$ cat config.mk
export PLATFORM = ihp-sg13g2
export DESIGN_NAME = memory_arbiter
export DESIGN_NICKNAME = d
export VERILOG_FILES = /design/src/rtl/memory_arbiter.sv
export SDC_FILE = /design/constraint.sdc
export NUM_CORES = 1
export LEC_CHECK = 0
export BUFFER_PORTS_ARGS = -buffer_cell sg13g2_buf_2
export CORE_MARGIN = 20
export CORE_UTILIZATION = 31
export DETAILED_ROUTE_END_ITERATION = 8
export GPL_TIMING_DRIVEN = 0
export PLACE_DENSITY = 0.88
export SYNTH_ARGS = -nofsm -noshare
export SYNTH_HDL_FRONTEND = slang
export SYNTH_SLANG_ARGS = --single-unit
$ cat constraint.sdc
create_clock -name CLK -period 1.2 [get_ports CLK]
set_input_delay 0.24 -clock CLK [delete_from_list [all_inputs] [get_ports CLK]]
set_output_delay 0.24 -clock CLK [all_outputs]
set_load 0.02 [all_outputs]
$ cat src/rtl/memory_arbiter.sv
// Single-ported RAM arbiter between instruction fetch and data access.
// Data wins unless fetch has been starved for STARVE_MAX data completions.
module memory_arbiter #(
    parameter int STARVE_MAX = 4,
    parameter int RETRY_MAX  = 3
) (
    input  logic        CLK,
    input  logic        RST,
    input  logic        iREN,
    input  logic [31:0] iaddr,
    output logic [31:0] iload,
    output logic        iwait,
    input  logic        dREN,
    input  logic        dWEN,
    input  logic [31:0] daddr,
    input  logic [31:0] dstore,
    output logic [31:0] dload,
    output logic        dwait,
    output logic        ramREN,
    output logic        ramWEN,
    output logic [31:0] ramaddr,
    output logic [31:0] ramstore,
    input  logic [31:0] ramload,
    input  logic [1:0]  ramstate,
    output logic        err
);

    localparam int SW = $clog2(STARVE_MAX + 1);
    localparam int RW = $clog2(RETRY_MAX + 1);
    localparam logic [SW-1:0] STARVE_LIM = SW'(STARVE_MAX);
    localparam logic [RW-1:0] RETRY_LIM  = RW'(RETRY_MAX);
    localparam logic [1:0] RAM_ACCESS = 2'd2;
    localparam logic [1:0] RAM_ERROR  = 2'd3;

    typedef enum logic [1:0] {IDLE = 2'd0, IGNT = 2'd1, DGNT = 2'd2} state_t;

    state_t         state, next_state, arb_state;
    logic [SW-1:0]  starve_cnt;
    logic [RW-1:0]  retry_cnt;
    logic           dreq, access, i_done, d_done, grant_done, abort;

    assign dreq   = dREN | dWEN;
    assign access = (ramstate == RAM_ACCESS);

    // A grant finishes on the ACCESS cycle; a reset in that cycle suppresses it.
    assign i_done     = (state == IGNT) && access && !RST;
    assign d_done     = (state == DGNT) && access && !RST;
    assign grant_done = i_done | d_done;
    assign abort      = !access && (((state == IGNT) && !iREN) || ((state == DGNT) && !dreq));

    always_comb begin
        arb_state = IDLE;
        if (dreq && (starve_cnt < STARVE_LIM))
            arb_state = DGNT;
        else if (iREN)
            arb_state = IGNT;
    end

    always_ff @(posedge CLK) begin
        if (RST) state <= IDLE;
        else     state <= next_state;
    end

    always_comb begin
        next_state = state;
        case (state)
            IDLE:       next_state = arb_state;
            IGNT, DGNT: begin
                if (grant_done)  next_state = arb_state;
                else if (abort)  next_state = IDLE;
            end
            default:    next_state = IDLE;
        endcase
    end

    always_comb begin
        ramREN   = 1'b0;
        ramWEN   = 1'b0;
        ramaddr  = '0;
        ramstore = '0;
        case (state)
            IGNT: begin
                ramREN  = 1'b1;
                ramaddr = iaddr;
            end
            DGNT: begin
                ramREN   = dREN & ~dWEN;
                ramWEN   = dWEN;
                ramaddr  = daddr;
                ramstore = dstore;
            end
            default: ;
        endcase
        iwait = iREN & ~i_done;
        dwait = dreq & ~d_done;
        iload = i_done ? ramload : '0;
        dload = d_done ? ramload : '0;
    end

    // Any cycle without a pending fetch means fetch is not being starved.
    always_ff @(posedge CLK) begin
        if (RST || !iREN || i_done)
            starve_cnt <= '0;
        else if (d_done && (starve_cnt < STARVE_LIM))
            starve_cnt <= starve_cnt + 1'b1;
    end

    always_ff @(posedge CLK) begin
        if (RST) begin
            retry_cnt <= '0;
            err       <= 1'b0;
        end else if ((state == IDLE) || grant_done || abort) begin
            retry_cnt <= '0;
        end else if (ramstate == RAM_ERROR) begin
            if (retry_cnt < RETRY_LIM)
                retry_cnt <= retry_cnt + 1'b1;
            if (retry_cnt >= RETRY_LIM - 1'b1)
                err <= 1'b1;
        end
    end

endmodule

==> metrics.yaml, run 1 <==
logic_synthesis:
  yosysSeqAreaShare_pct: 15.9
  synthFlopType: "dfrbpq_1"
  synth.cell_area_um2: 2460
  synth_cell_types: 24
  synth_cells: 237
  postSynthAreaPerCell_um2: 10.4
  synth_warnings: 1
  synth_seq_cells: 8
place:
  globalplace.congestion: 0.636
  dp_slack_ps: -420
  dpl.cell_count: 528
  dp_hpwl_mm: 13.3
  portBuffers: 267
clocking:
  clk_path_buf_depth: 2
  cts_resized: 194
  postCtsSetupBuffers: 30
  cts_max_level: 1
  cts_hold_repair.buffers: 0
  cts_root_buffer: "buf_4"
  cts_sinks: 8
  cts_buffers: 3
run_status:
  status: "aborted with a tool error"
  firstError: "[ERROR DPL-0038] Utilization greater than 100%, impossible to legalize"
  stop_stage: "clock tree synthesis"
floorplan:
  initial_core_util_pct: 33.3
  die_w_um: 129
  core.rowCount: 22
  ios: 268
  die_h_um: 129
[synth_stat cells, types with 3 or more instances]
cell | instances | share of area, %
and2_1 | 98 | 36
a22oi_1 | 35 | 15
inv_1 | 35 | 7.7
buf_1 | 13 | 3.8
dfrbpq_1 | 8 | 16
nor2_1 | 6 | 1.8
nand2b_1 | 5 | 1.8
nor2b_1 | 5 | 1.8
a21oi_1 | 4 | 1.5
buf_8 | 4 | 3.8
o21ai_1 | 4 | 1.5
nand2_1 | 3 | 0.88
[metrics by stage]
step	area, um^2	utilization [%]	TNS, ps
after detailed placement	5090	69.0	-26330
after floorplan	2550	-	-36.0
after global placement	4970	67.3	-11700
[cell families after synthesis]
logic type	after synthesis	synth area share, %
AOI/OAI and AO/OA	45	19.4
xor gates and xnor gates	2	1.18
buffers and inverters	54	16.1
DFF	8	15.9
other	1	0.295
and+or+nand+nor	127	47.0
==> run 2: changes to the inputs <==
--- a/config.mk
+++ b/config.mk
@@ -7,10 +7,10 @@
 export LEC_CHECK = 0
 export BUFFER_PORTS_ARGS = -buffer_cell sg13g2_buf_2
 export CORE_MARGIN = 20
-export CORE_UTILIZATION = 31
+export CORE_UTILIZATION = 20
 export DETAILED_ROUTE_END_ITERATION = 8
 export GPL_TIMING_DRIVEN = 0
-export PLACE_DENSITY = 0.88
+export PLACE_DENSITY_LB_ADDON = 0.15
 export SYNTH_ARGS = -nofsm -noshare
 export SYNTH_HDL_FRONTEND = slang
 export SYNTH_SLANG_ARGS = --single-unit
==> run 2 against run 1 <==
  * Synthesized cell count stayed put
  * Synthesized area is the same
  * The flow now finishes, with violations (negative setup slack)
==> metrics.yaml, run 2 <==
clocking:
  clkTransAtPathRegs_ps: 40
  cts_root_buffer: "buf_4"
  clk_latency_ps: 170
  cts_sinks: 8  # unchanged
  clk_path_buf_depth: 2  # unchanged
  cts_max_level: 1  # unchanged
  cts_hold_repair.buffers: 0  # unchanged
  cts_tree: "done"
  cts_buffers: 3  # unchanged
logic_synthesis:
  synth_seq_cells: 8  # unchanged
  postSynthAreaPerCell_um2: 10.4  # unchanged
  yosys-top-cells-area: "and2_1 (36%), dfrbpq_1 (16%), a22oi_1 (15%), inv_1 (7.7%), buf_1 (3.8%)"
  synthFlopType: "dfrbpq_1"
  synth_warnings: 1  # unchanged
  yosysSeqAreaShare_pct: 15.9  # unchanged
  yosysTopAreaCell: "and2_1"
  synth_cells: 237  # unchanged
  synth.top_cell.area_share_pct: 36.1  # unchanged
  synth_commonest_cells: "and2_1 (98), a22oi_1 (35), inv_1 (35), buf_1 (13), dfrbpq_1 (8)"
  synth.cell_area_um2: 2460  # unchanged
  synth_cell_types: 24  # unchanged
  yosysMostFrequentCell: "and2_1"
sta:
  setup_ws_ps: -275
  worstMarginPinSlew_ps: 210
  maxSlewViolCount: 0
  hold_viol: 0
  fmax_mhz: 678
  fin_setup_tns_ps: -26160
  finClkSkew_ps: 4.58
  min_period_over_period_pct: 123
  maxSlewHeadroom_pct: 91.6
  layout_min_cycle_time_ps: 1470
  drv_fanout: 0
  setup_viol: 132
  rsz0062_at_grt: "yes"
floorplan:
  nWellTaps: 0
  initial_core_util_pct: 21.1  # -12 points
  dieArea_um2: 22800
  die_h_um: 151  # +17%
  core.rowCount: 28  # +27%
  ios: 268  # unchanged
  core_um2: 11700
  die_w_um: 151  # +17%
run_status:
  status: "complete, but fails checks"
  violations: "negative setup slack"
finish:
  seq_area_um2: 396
  final_common_cell: "buf_2"
  regMostFlops: "starve_cnt"
  final_cell_mix: "buf_2 (145), buf_8 (142), and2_1 (56)"
  antenna_cells: 0
  multi_input_area_um2: 1770
  reg.largest.list: "starve_cnt (3), retry_cnt (2), state (2)"
  num-nets-final: 696
  largest_register_ffs: 3
  fillers: 467
  syn_to_final_growth_pct: 247
  final_cell_area_um2: 8550
  layout-drive-gt1-share_pct: 66.9
grt:
  grt_pass1_wl_mm: 25.5
  grt_pass1_vias: 2802
  grt.busiest_layer: "Metal2"
  grt_max_degree: 9
  use_metal4_pct: 1.07
  grt_overflow: 0
  metal3_usage_pct: 13.4
  grtUsagemetal2_pct: 30.7
  grt_util_all_layers_pct: 10.7
  antenna_found_initial: 0
setup_path:
  cp.arrival_ps: 1230
  worstReg2RegStart: "state[0]"
  critPathLaunchType: "flop"
  r2r_end: "starve_cnt[2]"
  path_max_fanout: 8
  setup.worst_path.start: "state[0]"
  crit_type: "reg2out"
  required_ps: 960
  ff2ff_setup_slack_ps: 60
  reg2regPathDepth: 9
  endpoint_kind: "output pin"
place:
  dp_hpwl_mm: 13.2  # -1.0%
  globalplace.congestion: 0.599  # -5.9%
  portBuffers: 267  # unchanged
  dpl_cell_area_um2: 5090  # unchanged
detailed_routing:
  post-route-drc-count: 0
  antenna_left: 0
  wl_mm: 21.2
  vias: 3120
  drt_pre_antenna_iters: 4
  viasPerCell: 5.58
  drt_iter0_markers: 249
  wl_per_cell_um: 38.0
pwr:
  p_per_area_nw_per_um2: 181
  ir_worst_vdd_mv: 3.48
  power_leakage_nw: 365
worst_hold_path:
  holdPathStages: 3
  holdPathEnd: "retry_cnt[0]"
  hp-class: "in2reg"
  min_from: "ramstate[0]"
flow_run:
  maxCapViolCount: 0
[run 2: cell counts after synthesis]
No cell type changed its count.
[run 2: cell families (layout without fill, tap and decap cells)]
| kind of cell | count (synthesis) | after routing | share of synthesized area (%) |
|---|---|---|---|
| other | 1 | 8 | 0.295 |
| buffers and inverters | 54 | 369 | 16.1 |
| flip-flops | 8 | 8 | 15.9 |
| AO/OA/AOI/OAI | 45 | 45 | 19.4 |
| XOR/XNOR | 2 | 2 | 1.18 |
| AND/OR/NAND/NOR | 127 | 127 | 47.0 |
[run 2: how the worst max path moves through the flow]
stage | endpoint | slack [ps] | cells after the start
2_1_floorplan | iload[22] | -4 | 6
3_5_place_dp | dload[4] | -430 | 9
5_1_grt | dload[4] | -340 | 9
4_1_cts | iload[8] | -220 | 9
3_3_place_gp | dload[28] | -220 | 7
6_report | dload[4] | -270 | 9
[run 2: power breakdown]
part           switching [W]  internal [W]
Sequential        0.00000197      0.000366
Combinational       0.000391      0.000634
Clock              0.0000652     0.0000915
Total               0.000458       0.00109
[run 2: metal layers]
layer | wire [um] | vias up
Metal5 | 0 | -
Metal2 | 11700 | 1512
Metal4 | 1880 | 0
Metal3 | 7620 | 212
Metal1 | - | 1396
[run 2: area by class of cell]
class | count | area share, %
inverter | 35 | 2.31
sequential | 8 | 4.62
tie | 8 | 0.679
clock buffer | 3 | 0.509
multi-input combinational | 174 | 20.7
timing repair buffer | 315 | 63.9
buffer | 16 | 7.30
[run 2: repair_timing]
action,CTS,global route
pin swaps,95,32
setup endpoints to repair,132,134
resized for setup,215,69
setup buffers,32,6
[run 2: worst max-delay path, cell delays in order (launching register included)]
cell      delay [ps]
dfrbpq_2         200
buf_8             80
buf_8             70
nand2b_1         100
nor3_2           120
buf_8            130
buf_16            80
buf_16            70
and2_1           120
buf_8            100
[run 2: through the flow]
step / hold slack, ps / setup WS (ps) / instances / power (W) / util, %
after detailed placement: 283 / -428 / 528 / 0.000904 / 43.6
after floorplan: 264 / -4.00 / 244 / 0.000595 / -
after global routing: 274 / -337 / 559 / 0.00160 / 73.2
after CTS: 259 / -222 / 562 / 0.00141 / 68.4
after global placement: 276 / -225 / 511 / 0.000887 / 42.5
final: 269 / -275 / 559 / 0.00155 / 73.2
(Power assumes the default switching activity.)
==> run 3: changes to the inputs <==
--- a/config.mk
+++ b/config.mk
@@ -5,6 +5,7 @@
 export SDC_FILE = /design/constraint.sdc
 export NUM_CORES = 1
 export LEC_CHECK = 0
+export ABC_AREA = 1
 export BUFFER_PORTS_ARGS = -buffer_cell sg13g2_buf_2
 export CORE_MARGIN = 20
 export CORE_UTILIZATION = 20
==> run 3 against run 2 <==
  * Non-clock buffer count is 9 lower
  * Via count is 8.8% lower
  * Routed wire length is 24% lower
  * Synthesized area is 8.5% higher
  * The run still ends with negative setup slack unresolved
  * Utilization is 17 points lower
  * First-iteration DRC count is 53% lower
  * Clock power is 3% lower
  * Sequential power is 2% higher
  * Register-to-register slack better by 70 ps
  * Largest power group unchanged
  * Synthesized cell count is 32% higher
  * Clock-buffer cell count stayed put
==> metrics.yaml, run 3 <==
worst_hold_path:
  hp-class: "in2reg"
detailed_routing:
  viasPerCell: 4.53  # -19%
  antenna_left: 0  # unchanged
  vias: 2844  # -8.8%
  wl_per_cell_um: 25.6  # -32%
  post-route-drc-count: 0  # unchanged
  drt_iter0_markers: 117  # -53%
  drt_pre_antenna_iters: 4  # unchanged
  wl_mm: 16.1  # -24%
pwr:
  p_per_area_nw_per_um2: 227  # +25%
  power_leakage_nw: 424  # +16%
  ir_worst_vdd_mv: 2.65  # -24%
  power_w: 0.00162  # +4.3%
sta:
  rsz0062_at_grt: "yes"
  min_period_over_period_pct: 106  # -17 points
  fmax_mhz: 789  # +16%
  layout_min_cycle_time_ps: 1270  # -208 ps
  setup_ws_ps: -66.9  # +208 ps
  finClkSkew_ps: 2.14  # -2.44 ps
  maxSlewViolCount: 0  # unchanged
  setup_viol: 65  # -51%
  maxSlewHeadroom_pct: 94.3  # +2.7 points
  drv_fanout: 0  # unchanged
  worstMarginPinSlew_ps: 143  # -67.4 ps
  hold_viol: 0  # unchanged
clocking:
  clkTransAtPathRegs_ps: 40  # about the same
  cts_hold_repair.buffers: 0  # unchanged
  cts_max_level: 1  # unchanged
  cts_buffers: 3  # unchanged
  cts_root_buffer: "buf_4"
  clk_path_buf_depth: 2  # unchanged
  cts_sinks: 8  # unchanged
  cts_tree: "done"
  clk_latency_ps: 160  # about the same
logic_synthesis:
  synth.cell_area_um2: 2670  # +8.5%
  synth_commonest_cells: "inv_1 (73), nor2_1 (71), nand2_1 (45), o21ai_1 (34), nor2b_1 (32)"
  synthFlopType: "dfrbpq_1"
  yosysMostFrequentCell: "inv_1"
  synth.top_cell.area_share_pct: 19.3  # -17 points
  postSynthAreaPerCell_um2: 8.56  # -18%
  synth_cells: 312  # +32%
  yosys-top-cells-area: "nor2_1 (19%), inv_1 (15%), dfrbpq_1 (15%), nand2_1 (12%), o21ai_1 (12%)"
  synth_cell_types: 19  # -21%
  synth_seq_cells: 8  # unchanged
  yosysTopAreaCell: "nor2_1"
  yosysSeqAreaShare_pct: 14.7  # -1.3 points
  synth_warnings: 1  # unchanged
setup_path:
  critPathLaunchType: "flop"
  required_ps: 960  # about the same
  crit_type: "reg2out"
  path_max_fanout: 8  # unchanged
  cp.arrival_ps: 1030  # -200 ps
  endpoint_kind: "output pin"
grt:
  grt_pass1_vias: 2684  # -4.2%
  grt_overflow: 0  # unchanged
  grt_max_degree: 9  # unchanged
  antenna_found_initial: 0  # unchanged
  grt_pass1_wl_mm: 20.5  # -19%
  grt_util_all_layers_pct: 7.75  # -3.0 points
floorplan:
  nWellTaps: 0  # unchanged
  core_um2: 12600  # +8.1%
  ios: 268  # unchanged
  dieArea_um2: 24200  # +6.2%
  die_h_um: 156  # +3.1%
  core.rowCount: 29  # +3.6%
  die_w_um: 156  # +3.1%
  initial_core_util_pct: 21.1  # +0.078 points
place:
  dp_slack_ps: -161  # +267 ps
  portBuffers: 267  # unchanged
  dp_hpwl_mm: 13.1  # -0.69%
  globalplace.congestion: 0.607  # +1.3%
finish:
  reg.largest.list: "starve_cnt (3), retry_cnt (2), state (2)"
  final_cell_mix: "buf_2 (246), inv_1 (72), nor2_2 (52)"
  antenna_cells: 0  # unchanged
  num-nets-final: 765  # +9.9%
  largest_register_ffs: 3  # unchanged
  final_common_cell: "buf_2"
  regMostFlops: "starve_cnt"
  syn_to_final_growth_pct: 167
  layout-drive-gt1-share_pct: 64.0  # -2.9 points
run_status:
  violations: "negative setup slack"
  status: "complete, but fails checks"
flow_run:
  maxCapViolCount: 0  # unchanged
[run 3: cell count changes after synthesis, moves of 3 or more]
cell and delta:
nor2b_1 +27, nand2_1 +42, nor3_1 +4, buf_8 -4, nor2_2 +4, inv_1 +38
a22oi_1 -35, and2_1 -97, nor2_1 +65, nand2b_1 -4, nand2_2 +3, o21ai_1 +30
nand3_1 +7
[run 3: what timing repair did]
item,4_1_cts,5_1_grt
pin swaps,6,9
gates resized for setup,107,103
endpoints found under the hold margin,0,0
setup buffers,15,11
endpoints found under the setup margin,120,113
[run 3: critical path: stages (launching register included)]
cell and delay (ps):
dfrbpq_2 190, inv_4 40, nand2_2 70, inv_2 40, nand3_1 80, buf_4 120, buf_8 80, buf_8 80
nor2_1 60, buf_2 110
[run 3: stage by stage]
step           area (um^2)  hold WS (ps)  cells  utilization (%)  TNS [ps]
6_report              7140           260    628             56.5     -2960
5_1_grt               7140           265    628             56.5     -7810
4_1_cts               5930           257    617             46.9     -2820
3_5_place_dp          5250           293    601             41.6     -7980
3_3_place_gp          5140           281    586             40.7     -2460
2_1_floorplan         2720           268    319                -         0
[run 3: layer usage]
layer / up-vias / global-route usage [%] / routed length [um]
Metal2: 1256 / 19.5 / 8830
Metal1: 1546 / - / -
Metal3: 42 / 12.4 / 7040
Metal4: 0 / 0 / 236
Metal5: - / 0 / 0
[run 3: area by class of cell]
cell class | count | area [um^2]
Sequential cell | 8 | 396
Tie cell | 8 | 58.1
Clock buffer | 3 | 43.5
Buffer | 16 | 499
Timing Repair Buffer | 306 | 3690
Multi-Input combinational cell | 211 | 2000
Inverter | 76 | 452
Fill cell | 736 | 5490
[run 3: kinds of logic (layout without fill, tap and decap cells)]
| family | count (synthesis) | after routing | share of synthesized area (%) |
|---|---|---|---|
| buffers and inverters | 92 | 401 | 20.4 |
| AO/OA/AOI/OAI | 38 | 38 | 12.9 |
| AND/OR/NAND/NOR | 173 | 173 | 51.7 |
| flip-flops | 8 | 8 | 14.7 |
| other | 1 | 8 | 0.272 |
[run 3: worst paths after layout]
path,start,to,slack (ps),cells after the start
setup / recovery,state[1],iload[9],-70,9
hold / removal,RST,retry_cnt[0],260,2
setup reg to reg,state[1],err,130,10
hold reg to reg,err,err,300,2
[run 3: power by group]
group / internal, W / switching [W] / total (W)
Sequential: 0.000371 / 0.00000378 / 0.000375
Clock: 0.0000914 / 0.0000615 / 0.000153
Combinational: 0.000596 / 0.000492 / 0.00109
==> run 4: changes to the inputs <==
--- a/config.mk
+++ b/config.mk
@@ -12,6 +12,7 @@
 export DETAILED_ROUTE_END_ITERATION = 8
 export GPL_TIMING_DRIVEN = 0
 export PLACE_DENSITY_LB_ADDON = 0.15
+export RECOVER_POWER = 100
 export SYNTH_ARGS = -nofsm -noshare
 export SYNTH_HDL_FRONTEND = slang
 export SYNTH_SLANG_ARGS = --single-unit
==> constraint.sdc (replaced) <==
create_clock -name CLK -period 1.1 [get_ports CLK]
set_input_delay 0.22 -clock CLK [delete_from_list [all_inputs] [get_ports CLK]]
set_output_delay 0.22 -clock CLK [all_outputs]
set_load 0.02 [all_outputs]
==> run 4 against run 3 <==
  * The flow still finishes with violations (negative setup slack)
  * Hold slack got worse by 2.1 ps
  * Clock skew increased by 1.7 ps
  * Total power increased by 13%
  * Via count decreased by 1.8%
  * Cell area increased by 2.7%
  * Flip-flop and latch count unchanged
  * First-iteration DRC count decreased by 21%
  * Register-to-register slack got worse by 100 ps
  * Combinational power increased by 15%
  * Die area unchanged
  * Critical endpoint is now ramaddr[8]
  * Highest routed layer unchanged
==> metrics.yaml, run 4 (same netlist as run 3, synthesis figures left out) <==
clocking:
  cts_root_buffer: "buf_4"
  clkTransAtPathRegs_ps: 40  # about the same
  cts_buffers: 3  # unchanged
  cts_sinks: 8  # unchanged
  clk_path_buf_depth: 2  # unchanged
  cts_max_level: 1  # unchanged
  clk_latency_ps: 160  # about the same
  cts_tree: "done"
  cts_hold_repair.buffers: 0  # unchanged
detailed_routing:
  wl_mm: 15.9  # -1.2%
  drt_iter0_markers: 92  # -21%
  post-route-drc-count: 0  # unchanged
  vias: 2794  # -1.8%
  wl_per_cell_um: 25.2  # -1.7%
  viasPerCell: 4.43  # -2.2%
  drt_pre_antenna_iters: 4  # unchanged
  antenna_left: 0  # unchanged
grt:
  grt_max_degree: 9  # unchanged
  grt_pass1_wl_mm: 20.8  # +1.2%
  grt_util_all_layers_pct: 7.84  # +0.087 points
  grt_pass1_vias: 2704  # +0.75%
  antenna_found_initial: 0  # unchanged
  grt_overflow: 0  # unchanged
sta:
  fmax_mhz: 795
  worstMarginPinSlew_ps: 140  # -2.53 ps
  hold_viol: 0  # unchanged
  finClkSkew_ps: 3.88  # +1.73 ps
  maxSlewViolCount: 0  # unchanged
  rsz0062_at_grt: "yes"
  min_period_over_period_pct: 114
  setup_ws_ps: -159  # -91.7 ps
  setup_viol: 130  # +100%
  drv_fanout: 0  # unchanged
  maxSlewHeadroom_pct: 94.4  # +0.10 points
  fin_setup_tns_ps: -14500  # -11540 ps
  layout_min_cycle_time_ps: 1260
pwr:
  p_sw_w: 0.000619  # +11%
  swShare_pct: 33.9  # -0.60 points
  ir_worst_vdd_mv: 2.82  # +6.5%
  p_int_w: 0.00121  # +14%
  seqPwrFrac_pct: 22.4  # -0.8 points
  power_leakage_nw: 423  # -0.31%
  p_clk_share_pct: 9.3  # -0.2 points
  power_w: 0.00183  # +13%
  p_comb_share_pct: 68.4  # +1.1 points
  p_per_area_nw_per_um2: 249  # +10%
worst_hold_path:
  holdPathEnd: "retry_cnt[0]"
  hp-class: "in2reg"
  min_from: "RST"
  holdPathStages: 2  # unchanged
floorplan:
  die_w_um: 156  # unchanged
  ios: 268  # unchanged
  die_h_um: 156  # unchanged
  dieArea_um2: 24200  # unchanged
  initial_core_util_pct: 21.1  # unchanged
  nWellTaps: 0  # unchanged
  core_um2: 12600  # unchanged
  core.rowCount: 29  # unchanged
place:
  globalplace.congestion: 0.607  # unchanged
  dpl.cell_count: 601  # unchanged
  dp_hpwl_mm: 13.1  # unchanged
  dp_slack_ps: -221  # -60.0 ps
  dpl_cell_area_um2: 5250  # unchanged
  portBuffers: 267  # unchanged
finish:
  seq_area_um2: 396  # unchanged
  layout-drive-gt1-share_pct: 65.3  # +1.3 points
  largest_register_ffs: 3  # unchanged
  antenna_cells: 0  # unchanged
  final_cell_mix: "buf_2 (241), inv_1 (72), nor2_2 (52)"
  fin_cells: 631  # +0.48%
  syn_to_final_growth_pct: 174
  fillers: 700  # -4.9%
  reg.largest.list: "starve_cnt (3), retry_cnt (2), state (2)"
  multi_input_area_um2: 2030  # +1.7%
  regMostFlops: "starve_cnt"
  num-nets-final: 768  # +0.39%
  final_common_cell: "buf_2"
  final_cell_area_um2: 7330  # +2.7%
setup_path:
  critPathLaunchType: "flop"
  path_max_fanout: 8  # unchanged
  endpoint_kind: "output pin"
  r2r_end: "err"
  worstReg2RegStart: "state[0]"
  cp.arrival_ps: 1040  # about the same
  ff2ff_setup_slack_ps: 30  # -100 ps
  reg2regPathDepth: 9  # -1
  crit_type: "reg2out"
  required_ps: 880  # -80 ps
run_status:
  status: "complete, but fails checks"
  violations: "negative setup slack"
flow_run:
  maxCapViolCount: 0  # unchanged
==> run 4: per-layer routing <==
layer / up-vias / track usage, % / wire, um
Metal2: 1202 / 19.8 / 8720
Metal1: 1552 / - / -
Metal4: 0 / 0 / 216
Metal5: - / 0 / 0
Metal3: 40 / 12.4 / 6970
==> run 4: layout make-up <==
class,count,share of cell area (%)
Timing Repair Buffer,309,52.5
Inverter,76,6.16
Tie cell,8,0.792
Buffer,16,6.81
Multi-Input combinational cell,211,27.7
Sequential cell,8,5.40
Clock buffer,3,0.594
==> run 4: through the flow <==
stage / hold slack, ps / utilization, %
2_1_floorplan: 268 / -
3_3_place_gp: 281 / 40.7
6_report: 258 / 58.0
4_1_cts: 237 / 49.2
3_5_place_dp: 293 / 41.6
5_1_grt: 260 / 58.0
==> run 4: critical path: stages, from the launching register on <==
cell and delay (ps):
dfrbpq_2 190, inv_4 40, nand2_2 60, buf_1 90, buf_8 80, buf_2 80, buf_4 90, o21ai_1 100
buf_2 130
==> run 4: repair_timing <==
action,CTS,global route
setup buffers,17,12
pin swaps,6,9
cloned,0,0
resized for setup,128,98
setup endpoints to repair,129,131
==> run 4: how the worst max path moves through the flow <==
stage,startpoint,end,slack (ps)
floorplan,state[0],iload[10],80
global placement,RST,dload[4],-140
detailed placement,RST,dload[9],-220
CTS,state[1],dload[2],-140
global route,state[0],dload[17],-210
finish,state[1],ramaddr[8],-160
==> run 4: power by group through the flow <==
stage          registers [W]  clock network (W)  logic, W
2_1_floorplan       0.000411                  0  0.000365
3_3_place_gp        0.000411                  0  0.000737
3_5_place_dp        0.000411                  0  0.000761
4_1_cts             0.000409           0.000173  0.000994
5_1_grt             0.000409           0.000188   0.00131
6_report            0.000409           0.000169   0.00125
